This run uses the ASAP7 PDK with modified .lib files. The gates' delay, capacitance and power values were changed, so the results differ from those of the original ASAP7. The other PDK files (.lef, .gds, wire RC) are unchanged.

--- config.mk ---
export PLATFORM = asap7
export DESIGN_NAME = lwm_sequencer
export DESIGN_NICKNAME = d
export VERILOG_FILES = /design/src/rtl/lwm_sequencer.sv
export SDC_FILE = /design/constraint.sdc
export NUM_CORES = 1
export LEC_CHECK = 0
export ABC_AREA = 1
export BUFFER_PORTS_ARGS = -buffer_cell BUFx2_ASAP7_75t_R
export CORE_MARGIN = 0.75
export CORE_UTILIZATION = 55
export CORNER = WC
export CTS_CLUSTER_DIAMETER = 15
export DETAILED_ROUTE_END_ITERATION = 6
export MAX_ROUTING_LAYER = M5
export PLACE_DENSITY = 0.86
export REMOVE_ABC_BUFFERS = 1
export SETUP_SLACK_MARGIN = 50.0
export SYNTH_ARGS = -nofsm -noshare
export SYNTH_HDL_FRONTEND = slang
export SYNTH_SLANG_ARGS = --single-unit
export WC_NLDM_LIB_FILES = /design/modified/asap7sc7p5t_AO_RVT_SS_nldm_211120.lib /design/modified/asap7sc7p5t_INVBUF_RVT_SS_nldm_220122.lib /design/modified/asap7sc7p5t_OA_RVT_SS_nldm_211120.lib /design/modified/asap7sc7p5t_SIMPLE_RVT_SS_nldm_211120.lib /design/modified/asap7sc7p5t_SEQ_RVT_SS_nldm_220123.lib
--- constraint.sdc ---
# times in ps, capacitances in fF
create_clock -name clk_i -period 2210 [get_ports clk_i]
set_input_delay 331.5 -clock clk_i [delete_from_list [all_inputs] [get_ports clk_i]]
set_output_delay 331.5 -clock clk_i [all_outputs]
set_load 1 [all_outputs]
--- src/rtl/lwm_sequencer.sv ---
// ---------------------------------------------------------------------------
// lwm_sequencer
//
// Executes a load-multiple instruction. A request latches a base address and
// a register mask. The block then reads one word per set mask bit from
// consecutive memory addresses and writes each word into the register file.
// Registers are served in ascending order, lowest set bit first.
//
// Parameters
//   MASK_W      width of the register mask (registers 0..MASK_W-1, at most 32)
//   WORD_BYTES  address stride between consecutive loaded words
//
// Ports
//   clk_i        clock; all state updates happen on its rising edge
//   rst_i        asynchronous reset, active low
//   lwm_i        load-multiple request, sampled only in IDLE
//   base_i       base memory address, sampled together with lwm_i
//   addrcode_i   destination register mask, sampled together with lwm_i
//   mem_read_o   memory read request
//   mem_addr_o   read address; 0 whenever mem_read_o is low
//   mem_ack_i    read data valid for the current request
//   mem_rdata_i  read data
//   reg_we_o     register-file write enable
//   reg_waddr_o  destination register index
//   reg_wdata_o  register write data
//   stall_o      pipeline freeze while a transfer is pending or active
//   done_o       one-cycle pulse when a request completes
// ---------------------------------------------------------------------------
module lwm_sequencer #(
    parameter int MASK_W     = 21,
    parameter int WORD_BYTES = 4
) (
    input  logic              clk_i,
    input  logic              rst_i,
    input  logic              lwm_i,
    input  logic [31:0]       base_i,
    input  logic [MASK_W-1:0] addrcode_i,
    output logic              mem_read_o,
    output logic [31:0]       mem_addr_o,
    input  logic              mem_ack_i,
    input  logic [31:0]       mem_rdata_i,
    output logic              reg_we_o,
    output logic [4:0]        reg_waddr_o,
    output logic [31:0]       reg_wdata_o,
    output logic              stall_o,
    output logic              done_o
);

    localparam logic [1:0] ST_IDLE = 2'd0;
    localparam logic [1:0] ST_REQ  = 2'd1;
    localparam logic [1:0] ST_WB   = 2'd2;
    localparam logic [1:0] ST_DONE = 2'd3;

    logic [1:0]        state;
    logic [MASK_W-1:0] mask;
    logic [5:0]        cnt;
    logic [31:0]       base;
    logic [31:0]       data;
    logic [4:0]        target;

    logic [4:0]        low_idx;
    logic [MASK_W-1:0] mask_cleared;
    logic              start_req;
    logic [31:0]       word_offset;

    // Lowest set bit of the pending mask. Scanning from the top down lets the
    // last hit (the lowest index) win.
    always_comb begin
        low_idx = '0;
        for (int i = MASK_W - 1; i >= 0; i--) begin
            if (mask[i]) begin
                low_idx = 5'(i);
            end
        end
    end

    // The mask is unchanged between REQ and WB, so its lowest set bit is
    // still the register being written; m & (m-1) drops exactly that bit.
    assign mask_cleared = mask & (mask - MASK_W'(1));

    assign start_req   = lwm_i && (addrcode_i != '0);
    assign word_offset = 32'(cnt) * 32'(WORD_BYTES);

    assign mem_read_o  = (state == ST_REQ);
    assign mem_addr_o  = mem_read_o ? (base + word_offset) : 32'd0;
    assign reg_we_o    = (state == ST_WB);
    assign reg_waddr_o = reg_we_o ? target : 5'd0;
    assign reg_wdata_o = reg_we_o ? data : 32'd0;
    assign done_o      = (state == ST_DONE);

    // Gated by rst_i so that every output is 0 while reset is held, even if
    // a request with a non-zero mask is being presented at the same time.
    assign stall_o     = rst_i && ((state != ST_IDLE) || start_req);

    always_ff @(posedge clk_i or negedge rst_i) begin
        if (!rst_i) begin
            state  <= ST_IDLE;
            mask   <= '0;
            cnt    <= '0;
            base   <= '0;
            data   <= '0;
            target <= '0;
        end else begin
            case (state)
                ST_IDLE: begin
                    if (lwm_i) begin
                        if (addrcode_i != '0) begin
                            base  <= base_i;
                            mask  <= addrcode_i;
                            cnt   <= '0;
                            state <= ST_REQ;
                        end else begin
                            // Empty mask: complete at once, no memory traffic.
                            state <= ST_DONE;
                        end
                    end
                end
                ST_REQ: begin
                    if (mem_ack_i) begin
                        data   <= mem_rdata_i;
                        target <= low_idx;
                        state  <= ST_WB;
                    end
                end
                ST_WB: begin
                    mask  <= mask_cleared;
                    cnt   <= cnt + 6'd1;
                    state <= (mask_cleared == '0) ? ST_DONE : ST_REQ;
                end
                ST_DONE: begin
                    state <= ST_IDLE;
                end
                default: begin
                    state <= ST_IDLE;
                end
            endcase
        end
    end

endmodule

--- asap7_excerpts/config.mk ---
# Excerpt of asap7/config.mk
# A value set with ?= is a default, which the design's own settings replace.
export DONT_USE_CELLS          = *x1p*_ASAP7* *xp*_ASAP7*
export DONT_USE_CELLS          += SDF* ICG*
export PLACE_DENSITY ?= 0.60
export MIN_ROUTING_LAYER       ?= M2
export MIN_CLK_ROUTING_LAYER   ?= M4
export MAX_ROUTING_LAYER       ?= M7
--- asap7_excerpts/tech.lef ---
# Excerpt of asap7/lef/asap7_tech_1x_201209.lef
LAYER M2
  TYPE ROUTING ;
  DIRECTION HORIZONTAL ;
  WIDTH 0.018 ;
  PITCH 0.045 0.036 ;
END M2
LAYER M3
  TYPE ROUTING ;
  DIRECTION VERTICAL ;
  PITCH 0.036 ;
  WIDTH 0.018 ;
END M3
LAYER M4
  TYPE ROUTING ;
  DIRECTION HORIZONTAL ;
  PITCH 0.048 ;
  WIDTH 0.024 ;
END M4
LAYER M5
  TYPE ROUTING ;
  DIRECTION VERTICAL ;
  PITCH 0.048 ;
  WIDTH 0.024 ;
END M5
LAYER M6
  TYPE ROUTING ;
  DIRECTION HORIZONTAL ;
  PITCH 0.064 ;
  WIDTH 0.032 ;
END M6
LAYER M7
  TYPE ROUTING ;
  DIRECTION VERTICAL ;
  PITCH 0.064 ;
  WIDTH 0.032 ;
  TYPE ROUTING ;
  DIRECTION VERTICAL ;
END M7
# Excerpt of asap7/lef/asap7sc7p5t_28_R_1x_220121a.lef
SITE asap7sc7p5t
  CLASS CORE ;
  SIZE 0.054 BY 0.270 ;
END asap7sc7p5t
--- asap7_excerpts/setRC.tcl ---
# Excerpt of asap7/setRC.tcl
# Resistance in kohm and capacitance in fF, per um of wire. Final timing uses extracted values instead.
set_layer_rc -layer M2 -resistance 4.62311E-02 -capacitance 1.84542E-01
set_layer_rc -layer M3 -resistance 3.63251E-02 -capacitance 1.53955E-01
set_layer_rc -layer M4 -resistance 2.03083E-02 -capacitance 1.89434E-01
set_layer_rc -layer M5 -resistance 1.93005E-02 -capacitance 1.71593E-01
set_layer_rc -layer M6 -resistance 1.18619E-02 -capacitance 1.76146E-01
set_layer_rc -layer M7 -resistance 1.25311E-02 -capacitance 1.47030E-01
set_wire_rc -signal -resistance 3.23151E-02 -capacitance 1.73323E-01
set_wire_rc -clock -resistance 5.13971E-02 -capacitance 1.44549E-01
--- asap7_excerpts/modified/cells.lib ---
/* modified .lib (not the original values) */
/* An excerpt, not the whole library; the values are the modified ones that the flow read. It holds,
   for a selection of cell families, the type with the most instances after synthesis of the first
   run. It also covers part of the worst setup path after layout of the first run. Some of that
   path's arcs have their delay table, with only the index points near the path's slews and loads.
   Where several tables fit an arc's edges, the slowest sets its delay; tables that set no delay on
   this path are left out. Further tables are examples, with their first few index points only. All
   files have the units and conditions of the first. Everything else is left out. */
/* /design/modified/asap7sc7p5t_AO_RVT_SS_nldm_211120.lib (modified) */
library (asap7sc7p5t_AO_RVT_SS_nldm_211120) {
  delay_model : table_lookup;
  capacitive_load_unit (1,ff);
  leakage_power_unit : "1pW";
  time_unit : "1ps";
  voltage_unit : "1V";
  nom_voltage : 0.63;
  lu_table_template (delay_template_7x7_x1) {
    variable_1 : input_net_transition;
    variable_2 : total_output_net_capacitance;
  }
  power_lut_template (power_template_7x7_x1) {
    variable_1 : input_transition_time;
    variable_2 : total_output_net_capacitance;
  }
  cell (AO21x1_ASAP7_75t_R) {
    area : 0.08748;
    leakage_power () {
      value : 989.253;
    }
    pin (Y) {
      direction : output;
      function : "(A1 * A2) + (B)";
      timing () {
        related_pin : "B";
        timing_sense : positive_unate;
        timing_type : combinational;
        when : "(!A1 * A2)";
        cell_rise (delay_template_7x7_x1) {
          index_1 ("40, 80");
          index_2 ("0.72, 1.44, 2.88");
          values ( \
            "33.7445, 39.2369, 49.6573", \
            "42.4788, 48.0491, 58.5196" \
          );
        }
      }
      internal_power () {
        related_pin : "B";
        when : "(!A1 * !A2)";
        rise_power (power_template_7x7_x1) {
          index_1 ("5, 10, 20");
          index_2 ("0.72, 1.44, 2.88");
          values ( \
            "0.0809161, 0.0835705, 0.0855991", \
            "0.0785722, 0.0813293, 0.0835496", \
            "0.0742627, 0.0767022, 0.0794646" \
          );
        }
      }
    }
    pin (A1) {
      direction : input;
      capacitance : 0.622552;
      rise_capacitance : 0.622552;
      fall_capacitance : 0.613543;
    }
    pin (A2) {
      direction : input;
      capacitance : 0.639185;
      rise_capacitance : 0.638897;
      fall_capacitance : 0.639185;
    }
    pin (B) {
      direction : input;
      capacitance : 0.640261;
      rise_capacitance : 0.635663;
      fall_capacitance : 0.640261;
    }
  }
}
/* /design/modified/asap7sc7p5t_INVBUF_RVT_SS_nldm_220122.lib (modified) */
library (asap7sc7p5t_INVBUF_RVT_SS_nldm_211120) {
  lu_table_template (delay_template_7x7_x1) {
    variable_1 : input_net_transition;
    variable_2 : total_output_net_capacitance;
  }
  cell (BUFx2_ASAP7_75t_R) {
    area : 0.0729;
    leakage_power () {
      value : 1414.43;
    }
    pin (Y) {
      direction : output;
      function : "A";
      timing () {
        related_pin : "A";
        timing_sense : positive_unate;
        timing_type : combinational;
        cell_rise (delay_template_7x7_x1) {
          index_1 ("20, 40");
          index_2 ("1.44, 2.88");
          values ( \
            "43.0517, 50.6454", \
            "52.8509, 60.4741" \
          );
        }
      }
    }
    pin (A) {
      direction : input;
      capacitance : 0.460915;
      rise_capacitance : 0.460915;
      fall_capacitance : 0.460801;
    }
  }
  cell (INVx1_ASAP7_75t_R) {
    area : 0.04374;
    leakage_power () {
      value : 473.796;
    }
    pin (Y) {
      direction : output;
      function : "!A";
      timing () {
        related_pin : "A";
        timing_sense : negative_unate;
        timing_type : combinational;
        cell_rise (delay_template_7x7_x1) {
          index_1 ("40, 80, 160, 320");
          index_2 ("0.72, 1.44");
          values ( \
            "35.0918, 46.6776", \
            "46.51, 62.6426", \
            "60.9177, 83.2781", \
            "79.2072, 109.974" \
          );
        }
      }
    }
    pin (A) {
      direction : input;
      capacitance : 0.572978;
      rise_capacitance : 0.572978;
      fall_capacitance : 0.572331;
    }
  }
}
/* /design/modified/asap7sc7p5t_OA_RVT_SS_nldm_211120.lib (modified) */
library (asap7sc7p5t_OA_RVT_SS_nldm_211120) {
  lu_table_template (delay_template_7x7_x1) {
    variable_1 : input_net_transition;
    variable_2 : total_output_net_capacitance;
  }
  cell (OA21x2_ASAP7_75t_R) {
    area : 0.10206;
    leakage_power () {
      value : 1846.8;
    }
    pin (Y) {
      direction : output;
      function : "(A1 * B) + (A2 * B)";
    }
    pin (A1) {
      direction : input;
      capacitance : 0.677167;
      rise_capacitance : 0.670997;
      fall_capacitance : 0.677167;
    }
    pin (A2) {
      direction : input;
      capacitance : 0.71666;
      rise_capacitance : 0.71666;
      fall_capacitance : 0.715631;
    }
    pin (B) {
      direction : input;
      capacitance : 0.701723;
      rise_capacitance : 0.701723;
      fall_capacitance : 0.693722;
    }
  }
  cell (OA22x2_ASAP7_75t_R) {
    area : 0.1458;
    pin (Y) {
      direction : output;
      function : "(A1 * B1) + (A1 * B2) + (A2 * B1) + (A2 * B2)";
      timing () {
        related_pin : "A1";
        timing_sense : positive_unate;
        timing_type : combinational;
        when : "(!A2 * B1 * !B2)";
        cell_fall (delay_template_7x7_x1) {
          index_1 ("20, 40, 80");
          index_2 ("1.44, 2.88");
          values ( \
            "75.8251, 85.9937", \
            "84.578, 94.7709", \
            "99.0656, 109.645" \
          );
        }
      }
    }
    pin (A1) {
      direction : input;
      capacitance : 0.667272;
      rise_capacitance : 0.661827;
      fall_capacitance : 0.667272;
    }
    pin (A2) {
      direction : input;
      capacitance : 0.71763;
      rise_capacitance : 0.717543;
      fall_capacitance : 0.71763;
    }
    pin (B1) {
      direction : input;
      capacitance : 0.60819;
      rise_capacitance : 0.60819;
      fall_capacitance : 0.607674;
    }
    pin (B2) {
      direction : input;
      capacitance : 0.677609;
      rise_capacitance : 0.677609;
      fall_capacitance : 0.670746;
    }
  }
}
/* /design/modified/asap7sc7p5t_SIMPLE_RVT_SS_nldm_211120.lib (modified) */
library (asap7sc7p5t_SIMPLE_RVT_SS_nldm_211120) {
  lu_table_template (delay_template_7x7_x1) {
    variable_1 : input_net_transition;
    variable_2 : total_output_net_capacitance;
  }
  power_lut_template (power_template_7x7_x1) {
    variable_1 : input_transition_time;
    variable_2 : total_output_net_capacitance;
  }
  cell (AND3x1_ASAP7_75t_R) {
    area : 0.08748;
    leakage_power () {
      value : 1055.46;
    }
    pin (Y) {
      direction : output;
      function : "(A * B * C)";
      internal_power () {
        related_pin : "C";
        rise_power (power_template_7x7_x1) {
          index_1 ("5, 10");
          index_2 ("0.72, 1.44");
          values ( \
            "0.080771, 0.0837725", \
            "0.0788434, 0.0817782" \
          );
        }
      }
    }
    pin (A) {
      direction : input;
      capacitance : 0.614508;
      rise_capacitance : 0.612692;
      fall_capacitance : 0.614508;
    }
    pin (B) {
      direction : input;
      capacitance : 0.572469;
      rise_capacitance : 0.572469;
      fall_capacitance : 0.562222;
    }
    pin (C) {
      direction : input;
      capacitance : 0.571584;
      rise_capacitance : 0.571584;
      fall_capacitance : 0.559357;
    }
  }
  cell (AND3x2_ASAP7_75t_R) {
    area : 0.10206;
    pin (Y) {
      direction : output;
      function : "(A * B * C)";
      timing () {
        related_pin : "A";
        timing_sense : positive_unate;
        timing_type : combinational;
        cell_fall (delay_template_7x7_x1) {
          index_1 ("20, 40, 80, 160");
          index_2 ("2.88, 5.76, 11.52");
          values ( \
            "40.5065, 49.6122, 66.6288", \
            "48.5867, 57.7726, 74.7216", \
            "60.3412, 69.8465, 87.0116", \
            "75.5057, 85.5343, 103.071" \
          );
        }
      }
    }
    pin (A) {
      direction : input;
      capacitance : 0.613836;
      rise_capacitance : 0.613644;
      fall_capacitance : 0.613836;
    }
    pin (B) {
      direction : input;
      capacitance : 0.57062;
      rise_capacitance : 0.57062;
      fall_capacitance : 0.559959;
    }
    pin (C) {
      direction : input;
      capacitance : 0.607289;
      rise_capacitance : 0.607289;
      fall_capacitance : 0.595431;
    }
  }
  cell (FAx1_ASAP7_75t_R) {
    area : 0.20412;
    leakage_power () {
      value : 1638.22;
    }
    pin (CON) {
      direction : output;
      function : "(!A * !B) + (!A * !CI) + (!B * !CI)";
      timing () {
        related_pin : "CI";
        timing_sense : negative_unate;
        timing_type : combinational;
        when : "(!A * B)";
        cell_rise (delay_template_7x7_x1) {
          index_1 ("20, 40");
          index_2 ("2.88, 5.76");
          values ( \
            "87.2796, 140.791", \
            "96.26, 149.573" \
          );
        }
      }
    }
    pin (SN) {
      direction : output;
      function : "(A * B * !CI) + (A * !B * CI) + (!A * B * CI) + (!A * !B * !CI)";
    }
    pin (A) {
      direction : input;
      capacitance : 1.95045;
      rise_capacitance : 1.95045;
      fall_capacitance : 1.94662;
    }
    pin (B) {
      direction : input;
      capacitance : 2.13413;
      rise_capacitance : 2.13295;
      fall_capacitance : 2.13413;
    }
    pin (CI) {
      direction : input;
      capacitance : 1.61948;
      rise_capacitance : 1.61414;
      fall_capacitance : 1.61948;
    }
  }
  cell (NAND2x1_ASAP7_75t_R) {
    area : 0.08748;
    leakage_power () {
      value : 1101.49;
    }
    pin (Y) {
      direction : output;
      function : "(!A) + (!B)";
      timing () {
        related_pin : "B";
        timing_sense : negative_unate;
        timing_type : combinational;
        cell_rise (delay_template_7x7_x1) {
          index_1 ("20, 40");
          index_2 ("0.72, 1.44, 2.88");
          values ( \
            "18.0744, 22.9893, 32.8229", \
            "23.7987, 30.2693, 40.3992" \
          );
        }
      }
    }
    pin (A) {
      direction : input;
      capacitance : 0.943397;
      rise_capacitance : 0.943397;
      fall_capacitance : 0.910268;
    }
    pin (B) {
      direction : input;
      capacitance : 0.942933;
      rise_capacitance : 0.942839;
      fall_capacitance : 0.942933;
    }
  }
  cell (NOR2x1_ASAP7_75t_R) {
    area : 0.08748;
    leakage_power () {
      value : 730.366;
    }
    pin (Y) {
      direction : output;
      function : "(!A * !B)";
    }
    pin (A) {
      direction : input;
      capacitance : 1.01542;
      rise_capacitance : 0.986139;
      fall_capacitance : 1.01542;
    }
    pin (B) {
      direction : input;
      capacitance : 1.03211;
      rise_capacitance : 1.03211;
      fall_capacitance : 1.03025;
    }
  }
  cell (NOR2x2_ASAP7_75t_R) {
    area : 0.1458;
    pin (Y) {
      direction : output;
      function : "(!A * !B)";
      timing () {
        related_pin : "B";
        timing_sense : negative_unate;
        timing_type : combinational;
        cell_fall (delay_template_7x7_x1) {
          index_1 ("40, 80, 160, 320");
          index_2 ("1.44, 2.88");
          values ( \
            "28.862, 36.1268", \
            "39.012, 49.1543", \
            "53.6518, 67.6974", \
            "75.2204, 93.8743" \
          );
        }
      }
    }
    pin (A) {
      direction : input;
      capacitance : 1.95494;
      rise_capacitance : 1.89922;
      fall_capacitance : 1.95494;
    }
    pin (B) {
      direction : input;
      capacitance : 2.0814;
      rise_capacitance : 2.0814;
      fall_capacitance : 2.07868;
    }
  }
  cell (OR3x1_ASAP7_75t_R) {
    area : 0.08748;
    leakage_power () {
      value : 817.183;
    }
    pin (Y) {
      direction : output;
      function : "(A) + (B) + (C)";
      timing () {
        related_pin : "A";
        timing_sense : positive_unate;
        timing_type : combinational;
        cell_rise (delay_template_7x7_x1) {
          index_1 ("5, 10");
          index_2 ("0.72, 1.44, 2.88");
          values ( \
            "32.9189, 41.2584, 57.2387", \
            "35.9032, 44.2837, 60.3392" \
          );
        }
      }
    }
    pin (A) {
      direction : input;
      capacitance : 0.708441;
      rise_capacitance : 0.708441;
      fall_capacitance : 0.707486;
    }
    pin (B) {
      direction : input;
      capacitance : 0.659065;
      rise_capacitance : 0.650559;
      fall_capacitance : 0.659065;
    }
    pin (C) {
      direction : input;
      capacitance : 0.659737;
      rise_capacitance : 0.648212;
      fall_capacitance : 0.659737;
    }
  }
  cell (TIEHIx1_ASAP7_75t_R) {
    area : 0.04374;
    leakage_power () {
      value : 1.03824;
    }
    pin (H) {
      direction : output;
      function : "1";
    }
  }
  cell (XNOR2x2_ASAP7_75t_R) {
    area : 0.16038;
    leakage_power () {
      value : 2295.97;
    }
    pin (Y) {
      direction : output;
      function : "(A * B) + (!A * !B)";
      timing () {
        related_pin : "A";
        timing_sense : positive_unate;
        timing_type : combinational;
        when : "B";
        cell_rise (delay_template_7x7_x1) {
          index_1 ("5, 10");
          index_2 ("1.44, 2.88");
          values ( \
            "55.4285, 65.6579", \
            "57.7289, 67.9618" \
          );
        }
      }
    }
    pin (A) {
      direction : input;
      capacitance : 0.811972;
      rise_capacitance : 0.811239;
      fall_capacitance : 0.811972;
    }
    pin (B) {
      direction : input;
      capacitance : 0.772912;
      rise_capacitance : 0.772912;
      fall_capacitance : 0.696283;
    }
  }
}
/* /design/modified/asap7sc7p5t_SEQ_RVT_SS_nldm_220123.lib (modified) */
library (asap7sc7p5t_SEQ_RVT_SS_nldm_220123) {
  lu_table_template (delay_template_7x7) {
    variable_1 : input_net_transition;
    variable_2 : total_output_net_capacitance;
  }
  power_lut_template (passive_power_template_7x1) {
    variable_1 : input_transition_time;
  }
  cell (DFFASRHQNx1_ASAP7_75t_R) {
    area : 0.37908;
    leakage_power () {
      value : 3283.6;
    }
    pin (QN) {
      direction : output;
      function : "IQN";
      timing () {
        related_pin : "CLK";
        timing_sense : non_unate;
        timing_type : rising_edge;
        cell_rise (delay_template_7x7) {
          index_1 ("20, 40, 80");
          index_2 ("1.44, 2.88, 5.76");
          values ( \
            "131.905, 151.855, 184.88", \
            "142.149, 162.096, 195.132", \
            "158.28, 178.23, 211.267" \
          );
        }
      }
    }
    pin (CLK) {
      direction : input;
      capacitance : 0.425302;
      rise_capacitance : 0.425302;
      fall_capacitance : 0.424728;
      internal_power () {
        when : "(!D * !RESETN * !SETN * !QN)";
        rise_power (passive_power_template_7x1) {
          index_1 ("5, 10");
          values ( \
            "0.197409, 0.195947" \
          );
        }
      }
    }
    pin (D) {
      direction : input;
      capacitance : 0.517255;
      rise_capacitance : 0.517255;
      fall_capacitance : 0.511259;
    }
    pin (RESETN) {
      direction : input;
      capacitance : 0.689944;
      rise_capacitance : 0.689944;
      fall_capacitance : 0.687045;
    }
    pin (SETN) {
      direction : input;
      capacitance : 1.00588;
      rise_capacitance : 1.00588;
      fall_capacitance : 1.00538;
    }
    ff (IQN,IQNN) {
      clear : "!SETN";
      clocked_on : "CLK";
      next_state : "!D";
      preset : "!RESETN";
    }
  }
}
The following results are with the modified .lib, not the original.
# Word level (Yosys, flattened, before mapping)
# Cells that the tools add are included.
classes:
  add_sub_neg: 3
  n_mul: 0
  n_div: 0
  n_lt_le_gt_ge: 0
  n_eq_ne: 6
  shifts: 0
  n_mux: 35
  bitwise: 1
  reduce_logical: 12
ops:
  columns: ["op", "count"]
  rows:
  - ["two-way mux 5 bit", 22]
  - ["two-way mux 32 bit", 2]
  - ["two-way mux 21 bit", 2]
  - ["case mux 21 bit (2 select lines)", 1]
  - ["adder 32 x 8 -> 32 bit", 1]
  - ["bitwise AND 21 bit", 1]
  - ["logical NOT 21 bit", 1]
  - ["nonzero test 21 bit", 1]
  - ["subtractor 21 x 1 -> 21 bit, second input constant", 1]
  - ["two-way mux 6 bit", 2]
  - ["case mux 6 bit (2 select lines)", 1]
  - ["two-way mux 2 bit", 4]
  - ["case mux 2 bit (4 select lines)", 1]
  - ["adder 6 x 1 -> 6 bit, second input constant", 1]
  - ["AND reduction 3 bit", 2]
  - ["equality test 2 bit, second input constant", 2]
  - ["inequality test 2 bit, second input constant", 2]
  - ["AND reduction 2 bit", 2]
  - ["nonzero test 2 bit", 2]
  - ["equality test 2 x 1 -> 1 bit, second input constant", 1]
  - ["logical AND 1 bit", 2]
  - ["logical NOT 2 bit", 1]
  - ["inequality test 2 x 1 -> 1 bit, second input constant", 1]
  - ["logical OR 1 bit", 1]
totals:
  regBits: 98
  latch_bits: 0
  ram_bits: 0
  rom_bits: 0
  input_bits: 89
  output_inout_bits: 73
  word_cells: 63
  mem_count: 0

# Longest topological paths before layout
# Gate-level depths: netlist of the first run.
depth:
  ltp_word: 21
  depth_mapped: 21
  depth_no_buf: 21

# Worst setup path before layout of the first run
# Ideal clock, no wire load.
synth_path:
  path_type: "reg2out"
  startpoint: "register cnt[0]"
  endpoint: "output mem_addr_o[28]"
  arrival_ps: 1139.5
  required_time_ps: 1878.5
  setup_slack_ps: 739.0
  path_stages_with_launch: 22
  n_path_buf: 1
  path_cell_list: "DFFASRHQNx1 > BUFx2 > NOR2x1 > INVx1 > AO21x1 > AO21x1 > NOR2x1 > OA22x2 > FAx1 > NOR2x2 > AND2x4 > NAND2x2 > NOR2x2 > AND2x4 > NAND2x2 > NOR2x2 > AND3x2 > AND3x4 > NAND3x2 > INVx2 > NAND2x1 > AND3x2"
synth_via:
  elab_chain_len: 2
synth_rtl:
  columns: ["item", "line", "rtl"]
  rows:
  - ["start: declaration", "56", "logic [5:0] cnt;"]
  - ["start signal: assignment", "127", "cnt <= cnt + 6'd1;"]
  - ["adder 32 x 8 -> 32 bit", "85", "assign mem_addr_o = mem_read_o ? (base + word_offset) : 32'd0;"]
  - ["two-way mux 32 bit", "85", null]
  - ["end: declaration", "39", "output logic [31:0] mem_addr_o,"]
# Every way passes these cells.

# Worst setup path in the final report of the first run
# Ends and elaborated chain as after synthesis.

# Cells and area after synthesis of the first run, for the excerpt's cell types
synth_cells_by_type:
  columns: ["cell", "count", "total_area_um2"]
  rows:
  - ["AND3x1", 121, 10.585]
  - ["AO21x1", 119, 10.410]
  - ["DFFASRHQNx1", 98, 37.150]
  - ["INVx1", 93, 4.068]
  - ["NAND2x1", 71, 6.211]
  - ["NOR2x1", 53, 4.636]
  - ["BUFx2", 41, 2.989]
  - ["OA21x2", 23, 2.347]
  - ["OR3x1", 6, 0.525]
  - ["NOR2x2", 3, 0.437]
  - ["FAx1", 2, 0.408]
  - ["AND3x2", 2, 0.204]
  - ["XNOR2x2", 1, 0.160]
  - ["OA22x2", 1, 0.146]
  - ["TIEHIx1", 1, 0.044]
  - ["other types (21)", 83, 9.229]
  - ["total", 718, 89.550]

# Cell delays on the worst setup path of the routed design of the first run
# Extracted parasitics: loads include the wires, and delays are computed at the effective capacitance, not at the whole load.
layout_launch:
  path_type: "reg2out"
  launch_clock_arrival_ps: 145.8
layout_arcs:
  columns: ["cell", "pins", "edges", "input_wire_delay_ps", "input_slew_ps", "fanout", "load_cap_fF", "cell_delay_ps", "t_out_ps"]
  rows:
  - ["DFFASRHQNx1", "CLK->QN", "rise->rise", 0.0, 63.9, 6, 5.63, 202.9, 348.7]
  - ["NOR2x1", "B->Y", "rise->fall", 0.8, 149.9, 2, 2.42, 79.2, 428.7]
  - ["INVx1", "A->Y", "fall->rise", 0.2, 83.3, 2, 1.39, 62.3, 491.1]
  - ["AO21x1", "B->Y", "rise->rise", 0.1, 74.4, 1, 0.65, 40.7, 531.9]
  - ["AO21x1", "A1->Y", "rise->rise", 0.0, 20.7, 2, 2.19, 42.4, 574.3]
  - ["NOR2x1", "B->Y", "rise->fall", 0.2, 42.6, 2, 1.40, 36.3, 610.8]
  - ["OA22x2", "A1->Y", "fall->fall", 0.1, 49.7, 1, 1.65, 89.6, 700.4]
  - ["FAx1", "CI->CON", "fall->rise", 0.1, 39.3, 2, 3.26, 103.0, 803.5]
  - ["NOR2x2", "B->Y", "rise->fall", 0.2, 183.4, 3, 2.62, 68.8, 872.4]
  - ["AND2x4", "B->Y", "fall->fall", 0.3, 71.7, 2, 3.15, 57.7, 930.4]
  - ["NAND2x2", "B->Y", "fall->rise", 0.2, 20.9, 3, 3.79, 26.5, 957.2]
  - ["NOR2x2", "B->Y", "rise->fall", 0.3, 54.4, 3, 2.40, 38.0, 995.4]
  - ["AND2x4", "B->Y", "fall->fall", 0.2, 59.3, 2, 3.27, 53.9, 1049.5]
  - ["NAND2x2", "B->Y", "fall->rise", 0.3, 21.4, 3, 4.00, 27.4, 1077.2]
  - ["NOR2x2", "B->Y", "rise->fall", 0.3, 55.2, 3, 1.88, 35.2, 1112.7]
  - ["AND3x2", "A->Y", "fall->fall", 0.1, 55.6, 7, 6.08, 63.1, 1175.9]
  - ["AND3x4", "A->Y", "fall->fall", 0.7, 45.6, 5, 7.04, 67.3, 1243.9]
  - ["NAND3x2", "A->Y", "fall->rise", 0.5, 35.3, 3, 3.09, 31.8, 1276.2]
  - ["INVx2", "A->Y", "rise->fall", 0.2, 62.5, 1, 1.00, 31.8, 1308.2]
  - ["NAND2x1", "B->Y", "fall->rise", 0.1, 32.5, 2, 1.96, 31.1, 1339.3]
  - ["AND3x2", "A->Y", "rise->rise", 0.1, 52.6, 1, 0.49, 58.0, 1397.4]
  - ["BUFx2", "A->Y", "rise->rise", 0.0, 24.0, 1, 1.11, 43.3, 1440.7]
layout_capture:
  arrival_ps: 1440.8
  required_time_ps: 1878.5
  setup_slack_ps: 437.7

The following results are with the modified .lib, not the original.
==> flow_metrics.tcl, run 1 <==
set metrics [dict create \
    run_status "finished clean" \
    yosys-top-cells-count "AND3x1_ASAP7_75t_R, AO21x1_ASAP7_75t_R, DFFASRHQNx1_ASAP7_75t_R, INVx1_ASAP7_75t_R, NAND2x1_ASAP7_75t_R" \
    clock_path_buffers 2 \
    post_synth.cell_area_avg_sq_um 0.125 \
    gp_congestion 0.616 \
    cts_repair_resize_count 0 \
    grt.total_usage 0.151 \
    placed_cell_area_sq_um 106 \
    timing.final.ws_setup_ps 438 \
    final_cells 1051 \
    cellLeakagePower_nw 779 \
    drtIter0Drc 242 \
    finish.instance_area_sq_um 108 \
    yosysWarningCount 1 \
    insertedDiodeCount 0 \
    wl_m2_microns 708 \
    postRouteAntennaNets 0 \
    die_area_sq_um 203 \
    postCtsSetupRepairBufs 0 \
    seq_area_frac_synth 0.415 \
    m3_length_microns 890 \
    postCtsHoldBufs 0 \
    crit_required_ps 1879 \
    worst_pin_slew_ps 259 \
    setup_violations 0 \
    row_count 47 \
    rsz0062_at_grt "false" \
    clock.fmax_mhz 564 \
    timing.final.crit_share 0.802 \
    floorplan.io_pins 162 \
    worst_skew_pair.late_latency_ps 146 \
    route.m4.wl_microns 249 \
    grt_pass1_wl_microns 3130 \
    via_count_of_the_first_global_routing_pass 6675 \
    count_of_maximum_capacitance_violations 0 \
    clock-skew-final_ps 9.65 \
    p_per_cell_area_nw_per_um2 2090 \
    clock-sinks 98 \
    post_synth_num_cell_types 36 \
    area_growth_syn_to_layout_pct 20.6 \
    vias 7192 \
    tritoncts_clock_tree "built" \
    slew_viol_final 0 \
    timing.critical_path.from_type "register" \
    clock-root-buffer "BUFx4_ASAP7_75t_R" \
    min_period_ps 1772 \
    yosysMostFrequentCell "AND3x1_ASAP7_75t_R" \
    numCtsBuffers 9 \
    instance_count_of_the_mapped_netlist 718 \
    post_route_cells_drive_above_1_share 0.270 \
    clock_tree.htree_level_count 3 \
    dp.final_hpwl_microns 1390 \
    yosys_most_used_dff "DFFASRHQNx1_ASAP7_75t_R" \
    worst_setup_hold_path_clk_slew_ps 64 \
    netlist_area_sq_um 89.6 \
    timing.final.hold_violations 0 \
    crit_type "register to primary output" \
    drt-wirelength-per-cell_microns 1.84 \
    critical_path_arrival_ps 1441 \
    highest_layer "M5" \
    place.detailed.instances 1035 \
    die_x_microns 14.3 \
    pre_cts_ws_ps 610 \
    fin_hold_ws_ps 148 \
    yosys.area.top_type_share 0.415 \
    synth_async_sr_flop_share 1.00 \
    final_nets 1043 \
    timing.critical_path.fanout_max 7 \
    first_pass_iters 4 \
    yosys_register_bits 98 \
    detail_route.drc_violations 0 \
    sum_of_negative_setup_slack_ps 0 \
    hold_class "register to register" \
    grt_overflow_total 0 \
    slew-limit-headroom 0.190 \
    avgViaCountPerCell 6.84 \
    routed_wl_microns 1930 \
    worstSetupEndpointType "primary output" \
    start_util 0.554 \
    port_buffers 161 \
    synthDominantAreaCellType "DFFASRHQNx1_ASAP7_75t_R" \
    grt_start_max_net_pins 54 \
    dieHeight_microns 14.3 \
    core-area_sq_um 162 \
    vdd_ir_drop_max_mv 0.531 \
    synthTopCellsByArea "DFFASRHQNx1_ASAP7_75t_R, AND3x1_ASAP7_75t_R, AO21x1_ASAP7_75t_R" \
]
==> placed cells by master (no fill, tap or decap), types with 3 or more instances in the layout <==
cell type and n:
BUFx2_ASAP7_75t_R 160, AND3x1_ASAP7_75t_R 121, AO21x1_ASAP7_75t_R 119, DFFASRHQNx1_ASAP7_75t_R 98, TIEHIx1_ASAP7_75t_R 98, INVx1_ASAP7_75t_R 92, NAND2x1_ASAP7_75t_R 71, NOR2x1_ASAP7_75t_R 53
AND2x2_ASAP7_75t_R 27, OA21x2_ASAP7_75t_R 23, AOI21x1_ASAP7_75t_R 9, BUFx4_ASAP7_75t_R 9, AO32x1_ASAP7_75t_R 7, BUFx3_ASAP7_75t_R 7, INVx3_ASAP7_75t_R 6, OAI21x1_ASAP7_75t_R 6
OR3x1_ASAP7_75t_R 6, INVx4_ASAP7_75t_R 4, OR4x1_ASAP7_75t_R 4, OAI22x1_ASAP7_75t_R 4, NOR2x2_ASAP7_75t_R 3, AND2x4_ASAP7_75t_R 3, AND5x1_ASAP7_75t_R 3, BUFx6f_ASAP7_75t_R 3
==> worst paths after layout <==
path / slack, ps / end / cells after the start / startpoint
min in group asynchronous: 169 / mask[13]$_DFFE_PN0P_ / 1 / rst_i
worst max-delay path: 438 / mem_addr_o[28] / 21 / cnt[0]$_DFFE_PN0P_
worst max register to register: 1284 / target[3]$_DFFE_PN0P_ / 7 / state[1]$_DFFE_PN0P_
max in group asynchronous: 1807 / base[13]$_DFFE_PN0P_ / 2 / rst_i
worst min register to register: 148 / target[0]$_DFFE_PN0P_ / 2 / target[0]$_DFFE_PN0P_
worst min-delay path: 148 / target[0]$_DFFE_PN0P_ / 2 / target[0]$_DFFE_PN0P_
==> area by class of cell <==
class                   instances  area [sq um]
multi-input cells             477          44.7
flip-flops and latches         98          37.1
tie cells                      98          4.29
clock inverters                 7          1.04
fillers                       934          53.7
clock buffers                   9         0.919
repair buffers                170          12.7
inverters                      98          4.48
well taps                      94          2.74
==> cells by family after synthesis <==
logic type               synth area share
AND/OR/NAND/NOR                     0.307
AO/OA/AOI/OAI                       0.184
buffers and inverters              0.0858
flip-flops                          0.415
XOR/XNOR                          0.00358
adder cells (fa/ha/maj)           0.00456
other                            0.000488
==> per-layer routing <==
metal  up-vias  global-route usage
M1        2727                   -
M2        3827               0.282
M3         553               0.215
M4          85              0.0332
M5           0              0.0425
M6           0                   -
M7           -                   -
==> worst max-delay path: stages (launching register included) <==
cell and delay (ps):
DFFASRHQNx1_ASAP7_75t_R 203, NOR2x1_ASAP7_75t_R 79, INVx1_ASAP7_75t_R 62, AO21x1_ASAP7_75t_R 41, AO21x1_ASAP7_75t_R 42, NOR2x1_ASAP7_75t_R 36
OA22x2_ASAP7_75t_R 90, FAx1_ASAP7_75t_R 103, NOR2x2_ASAP7_75t_R 69, AND2x4_ASAP7_75t_R 58, NAND2x2_ASAP7_75t_R 27, NOR2x2_ASAP7_75t_R 38
AND2x4_ASAP7_75t_R 54, NAND2x2_ASAP7_75t_R 27, NOR2x2_ASAP7_75t_R 35, AND3x2_ASAP7_75t_R 63, AND3x4_ASAP7_75t_R 67, NAND3x2_ASAP7_75t_R 32
INVx2_ASAP7_75t_R 32, NAND2x1_ASAP7_75t_R 31, AND3x2_ASAP7_75t_R 58, BUFx2_ASAP7_75t_R 43
==> registers in the layout, indices dropped and copies added (netlist names) <==
signal / count
base: 32
data: 32
cnt: 6
target: 5
state: 2
mask: 21
==> through the flow <==
| stage | total power, mW | utilization |
|---|---|---|
| floorplan | 0.184 | - |
| CTS | 0.226 | 0.668 |
| global placement | 0.204 | 0.656 |
| detailed placement | 0.205 | 0.656 |
| finish | 0.226 | 0.668 |
| global route | 0.236 | 0.668 |
==> where the power goes <==
group / switching [mW] / total, mW / leakage, nW / internal (mW)
clock network: 0.0146 / 0.0208 / 17.7 / 0.00612
registers: 0.0160 / 0.0780 / 185 / 0.0618
logic: 0.0717 / 0.127 / 576 / 0.0549
total: 0.102 / 0.226 / 779 / 0.123
Note: power is estimated with default switching activity, not from simulation.
==> run 2: changes to the inputs <==
ABC_AREA = 0   (was 1)
clock period = 1690 ps   (was 2210 ps; I/O delays follow)
The following results are with the modified .lib, not the original.
==> flow_metrics.tcl, run 2 <==
set metrics [dict create \
    run_status "finished, violations left" \
    failed_checks "negative setup slack" \
    start_util 0.565 \
    critical_path.top_delay_family "simple AND/OR/NAND/NOR gates" \
    critPathMostFrequentCell "MAJx2_ASAP7_75t_R" \
    cp_num_buf_inv 2 \
    area_growth_syn_to_layout_pct 23.7 \
    numCtsBuffers 9 \
    synthDominantAreaCellType "DFFASRHQNx1_ASAP7_75t_R" \
    min_period_ps 1756 \
    clock_path_buffers 2 \
    die_x_microns 14.0 \
    worst_skew_pair.late_latency_ps 143 \
    finish.instance_area_sq_um 106 \
    layout_commonest_cell "BUFx2_ASAP7_75t_R" \
    slew_viol_final 0 \
    layout_common_cells "BUFx2_ASAP7_75t_R, NOR2x1_ASAP7_75t_R, DFFASRHQNx1_ASAP7_75t_R, TIEHIx1_ASAP7_75t_R, AO21x1_ASAP7_75t_R" \
    worst_setup_hold_path_clk_slew_ps 57 \
    row_count 45 \
    post_synth.cell_area_avg_sq_um 0.138 \
    vdd_ir_drop_max_mv 0.875 \
    gp_congestion 0.652 \
    yosys_register_bits 98 \
    yosys-top-cells-count "NOR2x1_ASAP7_75t_R, DFFASRHQNx1_ASAP7_75t_R, AO21x1_ASAP7_75t_R, BUFx2_ASAP7_75t_R, INVx1_ASAP7_75t_R" \
    sum_of_negative_setup_slack_ps -243 \
    worst_pin_slew_ps 278 \
    final_nets 960 \
    n_fill_cell 757 \
    clock-skew-final_ps 10.2 \
    yosys_most_used_dff "DFFASRHQNx1_ASAP7_75t_R" \
    yosysWarningCount 1 \
    grt_overflow_total 0 \
    tritoncts_clock_tree "built" \
    port_buffers 161 \
    yosys.area.top_type_share 0.436 \
    crit_path_cell_trace "OR2x2, MAJx2, MAJx2, MAJx2, MAJx2, INVx2, FAx1, OR5x2, OR5x2, OR4x2, OR3x1, XOR2x2, AND2x2, BUFx3" \
    dp.final_hpwl_microns 1330 \
    worstSetupEndpointType "primary output" \
    via_count_of_the_first_global_routing_pass 6216 \
    clock.fmax_mhz 569 \
    drtIter0Drc 208 \
    placed_cell_area_sq_um 102 \
    timing.final.crit_share 1.04 \
    report.power.total_mw 0.301 \
    postCtsHoldBufs 0 \
    setup_violations 6 \
    timing.critical_path.fanout_max 3 \
    avgViaCountPerCell 6.93 \
    instance_count_of_the_mapped_netlist 619 \
    cp_slowest_stage_delay_ps 169 \
    fin_hold_ws_ps 85.8 \
    clock_tree.htree_level_count 3 \
    grt.total_usage 0.147 \
    post_route_cells_drive_above_1_share 0.329 \
    clock-root-buffer "BUFx4_ASAP7_75t_R" \
    post_synth_num_cell_types 35 \
    clock-sinks 98 \
    netlist_area_sq_um 85.3 \
    detail_route.drc_violations 0 \
    hold_class "input port to async pin" \
    critical_path_arrival_ps 1503 \
    vias 6677 \
    postRouteAntennaNets 0 \
    reg_top3 "base: 32 flops, data: 32 flops, mask: 21 flops" \
    timing.final.hold_violations 0 \
    timing.final.ws_setup_ps -66.1 \
    first_pass_iters 4 \
    core-area_sq_um 151 \
    p_per_cell_area_nw_per_um2 2850 \
    seq_area_frac_synth 0.436 \
    count_of_maximum_capacitance_violations 0 \
    cellLeakagePower_nw 766 \
    synthTopCellsByArea "DFFASRHQNx1_ASAP7_75t_R, NOR2x1_ASAP7_75t_R, AO21x1_ASAP7_75t_R" \
    crit_type "register to primary output" \
    rsz0062_at_grt "true" \
    grt_start_max_net_pins 61 \
    cpMaxStageDelayCell "OR5x2_ASAP7_75t_R" \
    routed_wl_microns 1820 \
    grt_pass1_wl_microns 2880 \
    synth_async_sr_flop_share 1.00 \
    die_area_sq_um 195 \
    yosysMostFrequentCell "NOR2x1_ASAP7_75t_R" \
    crit_required_ps 1437 \
    drt-wirelength-per-cell_microns 1.89 \
    floorplan.io_pins 162 \
    dieHeight_microns 14.0 \
    timing.critical_path.from_type "register" \
    slew-limit-headroom 0.132 \
    insertedDiodeCount 0 \
    post-route-util 0.699 \
]
[run 2: cell count changes after synthesis, sizes merged, moves of 10 or more]
cell and delta:
AND2 -15, AND3 -86, AO21 -29, INV -59, NAND2 -43, NOR2 +49
OA21 -14, OAI21 +17, OR2 +10
[run 2: stage by stage]
stage,cells,worst slack [ps]
2_1_floorplan,663,-107
3_3_place_gp,930,38.1
3_5_place_dp,930,21.3
4_1_cts,958,-81.2
5_1_grt,963,-100
6_report,963,-66.1
[run 2: power by group]
part           switching (mW)  internal [mW]  total (mW)
Sequential             0.0347         0.0827       0.118
Clock                  0.0163        0.00794      0.0243
Combinational          0.0820         0.0766       0.159
[run 2: area by class of cell]
| cell class | instances | area [sq um] | share of cell area |
|---|---|---|---|
| Clock buffer | 13 | 1.30 | 0.0123 |
| Clock inverter | 2 | 0.146 | 0.00138 |
| Inverter | 39 | 1.76 | 0.0167 |
| Multi-Input combinational cell | 428 | 42.6 | 0.403 |
| Sequential cell | 98 | 37.1 | 0.352 |
| Tap cell | 90 | 2.62 | 0.0249 |
| Tie cell | 98 | 4.29 | 0.0406 |
| Timing Repair Buffer | 195 | 15.7 | 0.149 |
[run 2: logic make-up (layout without fill, tap and decap cells)]
family                     count (synthesis)  in the layout  share of synthesized area
DFF                                       98             98                      0.436
xor gates and xnor gates                  13             13                     0.0244
buffers and inverters                     92            249                     0.0662
AOI/OAI and AO/OA                        171            171                      0.209
adders and majority gates                 11             11                     0.0186
other                                      1             98                   0.000513
and+or+nand+nor                          233            233                      0.245
[run 2: worst paths after layout]
path	from	endpoint	slack, ps	depth (start not counted)
max reg2reg	state[0]$_DFFE_PN0P_	target[0]$_DFFE_PN0P_	814	9
min	rst_i	base[22]$_DFFE_PN0P_	86	1
max	cnt[0]$_DFFE_PN0P_	mem_addr_o[31]	-66	14
min reg2reg	mask[20]$_DFFE_PN0P_	mask[20]$_DFFE_PN0P_	144	1
max in group asynchronous	rst_i	base[13]$_DFFE_PN0P_	1370	2
min in group clk_i	mem_rdata_i[15]	data[15]$_DFFE_PN0P_	128	2
[run 2: routing by layer]
metal | wire length, microns | global-route usage | vias up
M4 | 240 | 0.0398 | 87
M3 | 880 | 0.220 | 552
M5 | 73 | 0.0408 | 0
M6 | 0 | - | 0
M2 | 622 | 0.257 | 3528
M7 | 0 | - | -
M1 | - | - | 2510
[run 2: repair_timing]
item | in CTS | in global routing
gates resized for setup | 17 | 11
pin swaps | 13 | 14
setup buffers | 13 | 5
setup endpoints to repair | 13 | 15
==> run 3: changes to the inputs <==
RECOVER_POWER = 100   (was unset)
The following results are with the modified .lib, not the original.
==> flow_metrics.tcl, run 3 (synthesized netlist as in run 2, its figures left out) <==
set metrics [dict create \
    power_report.internal_total_mw 0.167 \
    cellLeakagePower_nw 762 \
    worst_skew_pair.late_latency_ps 143 \
    setup_violations 6 \
    critical_path.top_delay_family "simple AND/OR/NAND/NOR gates" \
    core-area_sq_um 151 \
    wl_m2_microns 621 \
    clock.fmax_mhz 569 \
    switchingPower_mw 0.133 \
    m3_length_microns 879 \
    timing.critical_path.from_type "register" \
    slew-limit-headroom -0.777 \
    die_area_sq_um 195 \
    start_util 0.565 \
    failed_checks "max-slew violations, negative setup slack" \
    numCtsBuffers 9 \
    reg_top3 "base: 32 flops, data: 32 flops, mask: 21 flops" \
    grt_start_max_net_pins 61 \
    timing.final.crit_share 1.04 \
    postRouteAntennaNets 0 \
    final_nets 960 \
    cpMaxStageDelayCell "OR5x2_ASAP7_75t_R" \
    post-route-util 0.698 \
    first_pass_iters 4 \
    clock-sinks 98 \
    clock_path_buffers 2 \
    crit_type "register to primary output" \
    post_route_cells_drive_above_1_share 0.329 \
    grt_overflow_total 0 \
    detail_route.drc_violations 0 \
    tritoncts_clock_tree "built" \
    floorplan.io_pins 162 \
    worst_setup_hold_path_clk_slew_ps 59 \
    rsz0062_at_grt "true" \
    row_count 45 \
    grt_pass1_wl_microns 2880 \
    switching_share 0.442 \
    die_x_microns 14.0 \
    run_status "finished, violations left" \
    vias 6657 \
    grt.total_usage 0.147 \
    slew_viol_final 102 \
    area_growth_syn_to_layout_pct 23.5 \
    worstSetupEndpointType "primary output" \
    port_buffers 161 \
    critPathMostFrequentCell "MAJx2_ASAP7_75t_R" \
    crit_path_cell_trace "OR2x2, MAJx2, MAJx2, MAJx2, MAJx2, INVx2, FAx1, OR5x2, OR5x2, OR4x2, OR3x1, XOR2x2, AND2x2, BUFx3" \
    crit_required_ps 1437 \
    dieHeight_microns 14.0 \
    p_per_cell_area_nw_per_um2 2860 \
    gp_congestion 0.652 \
    drtIter0Drc 216 \
    timing.critical_path.fanout_max 3 \
    hold_class "input port to register" \
    cp_num_buf_inv 2 \
    vdd_ir_drop_max_mv 0.875 \
    dp.final_hpwl_microns 1330 \
    cp_slowest_stage_delay_ps 169 \
    clock_tree.htree_level_count 3 \
    clock-skew-final_ps 10.1 \
    layout_commonest_cell "BUFx2_ASAP7_75t_R" \
    avgViaCountPerCell 6.91 \
    worst_pin_slew_ps 569 \
    highest_layer "M5" \
    postCtsHoldBufs 0 \
    critical_path_arrival_ps 1503 \
    timing.final.ws_setup_ps -66.1 \
    power.share.combinational 0.528 \
    clock_power_share 0.081 \
    clock-root-buffer "BUFx4_ASAP7_75t_R" \
    via_count_of_the_first_global_routing_pass 6216 \
    sum_of_negative_setup_slack_ps -243 \
    timing.final.hold_violations 0 \
    layout_common_cells "BUFx2_ASAP7_75t_R, NOR2x1_ASAP7_75t_R, DFFASRHQNx1_ASAP7_75t_R, TIEHIx1_ASAP7_75t_R, AO21x1_ASAP7_75t_R" \
    insertedDiodeCount 0 \
    count_of_maximum_capacitance_violations 0 \
    route.m4.wl_microns 241 \
    min_period_ps 1756 \
    drt-wirelength-per-cell_microns 1.89 \
    power_frac_seq 0.391 \
    routed_wl_microns 1820 \
]
run 3: path summary, 6_finish.rpt:
kind / from / endpoint / slack (ps) / cells after the start
max: cnt[0]$_DFFE_PN0P_ / mem_addr_o[31] / -66 / 14
min: mem_rdata_i[15] / data[15]$_DFFE_PN0P_ / 128 / 2
max reg2reg: state[0]$_DFFE_PN0P_ / target[0]$_DFFE_PN0P_ / 812 / 9
min reg2reg: mask[20]$_DFFE_PN0P_ / mask[20]$_DFFE_PN0P_ / 144 / 1
max in group asynchronous: rst_i / base[13]$_DFFE_PN0P_ / 1053 / 2
min in group asynchronous: rst_i / base[22]$_DFFE_PN0P_ / 155 / 1
run 3: repair_timing:
item / in CTS / in global routing
endpoints found under the hold margin: 0 / 0
pin swaps: 13 / 14
setup buffers: 13 / 5
resized for setup: 17 / 11
setup endpoints to repair: 13 / 15
run 3: final cells by class:
| cell class | count | area, sq um |
|---|---|---|
| Fill cell | 760 | 45.5 |
| Tap cell | 90 | 2.62 |
| Inverter | 39 | 1.76 |
| Clock buffer | 13 | 1.30 |
| Multi-Input combinational cell | 428 | 42.6 |
| Timing Repair Buffer | 195 | 15.5 |
| Tie cell | 98 | 4.29 |
| Sequential cell | 98 | 37.1 |
| Clock inverter | 2 | 0.146 |
run 3: power groups by stage:
stage          clock network (mW)  registers, mW  logic [mW]
2_1_floorplan                   0          0.120       0.127
3_3_place_gp                    0          0.117       0.153
3_5_place_dp                    0          0.118       0.155
4_1_cts                    0.0245          0.117       0.157
5_1_grt                    0.0261          0.120       0.167
6_report                   0.0242          0.118       0.159
run 3: stage by stage:
step / hold WS (ps) / cells / setup WS (ps) / total power, mW / cell area [sq um]
after global placement: 139 / 930 / 38.1 / 0.270 / 102
after detailed placement: 145 / 930 / 21.3 / 0.273 / 102
after floorplan: 135 / 663 / -107 / 0.247 / 85.6
final: 128 / 963 / -66.1 / 0.301 / 105
after CTS: 88.4 / 958 / -81.2 / 0.299 / 105
after global routing: 115 / 963 / -100 / 0.312 / 105
run 3: metal layers:
| metal | track usage | up-vias |
|---|---|---|
| M1 | - | 2510 |
| M2 | 0.257 | 3491 |
| M3 | 0.220 | 561 |
| M4 | 0.0398 | 95 |
| M5 | 0.0408 | 0 |
| M6 | - | 0 |
| M7 | - | - |
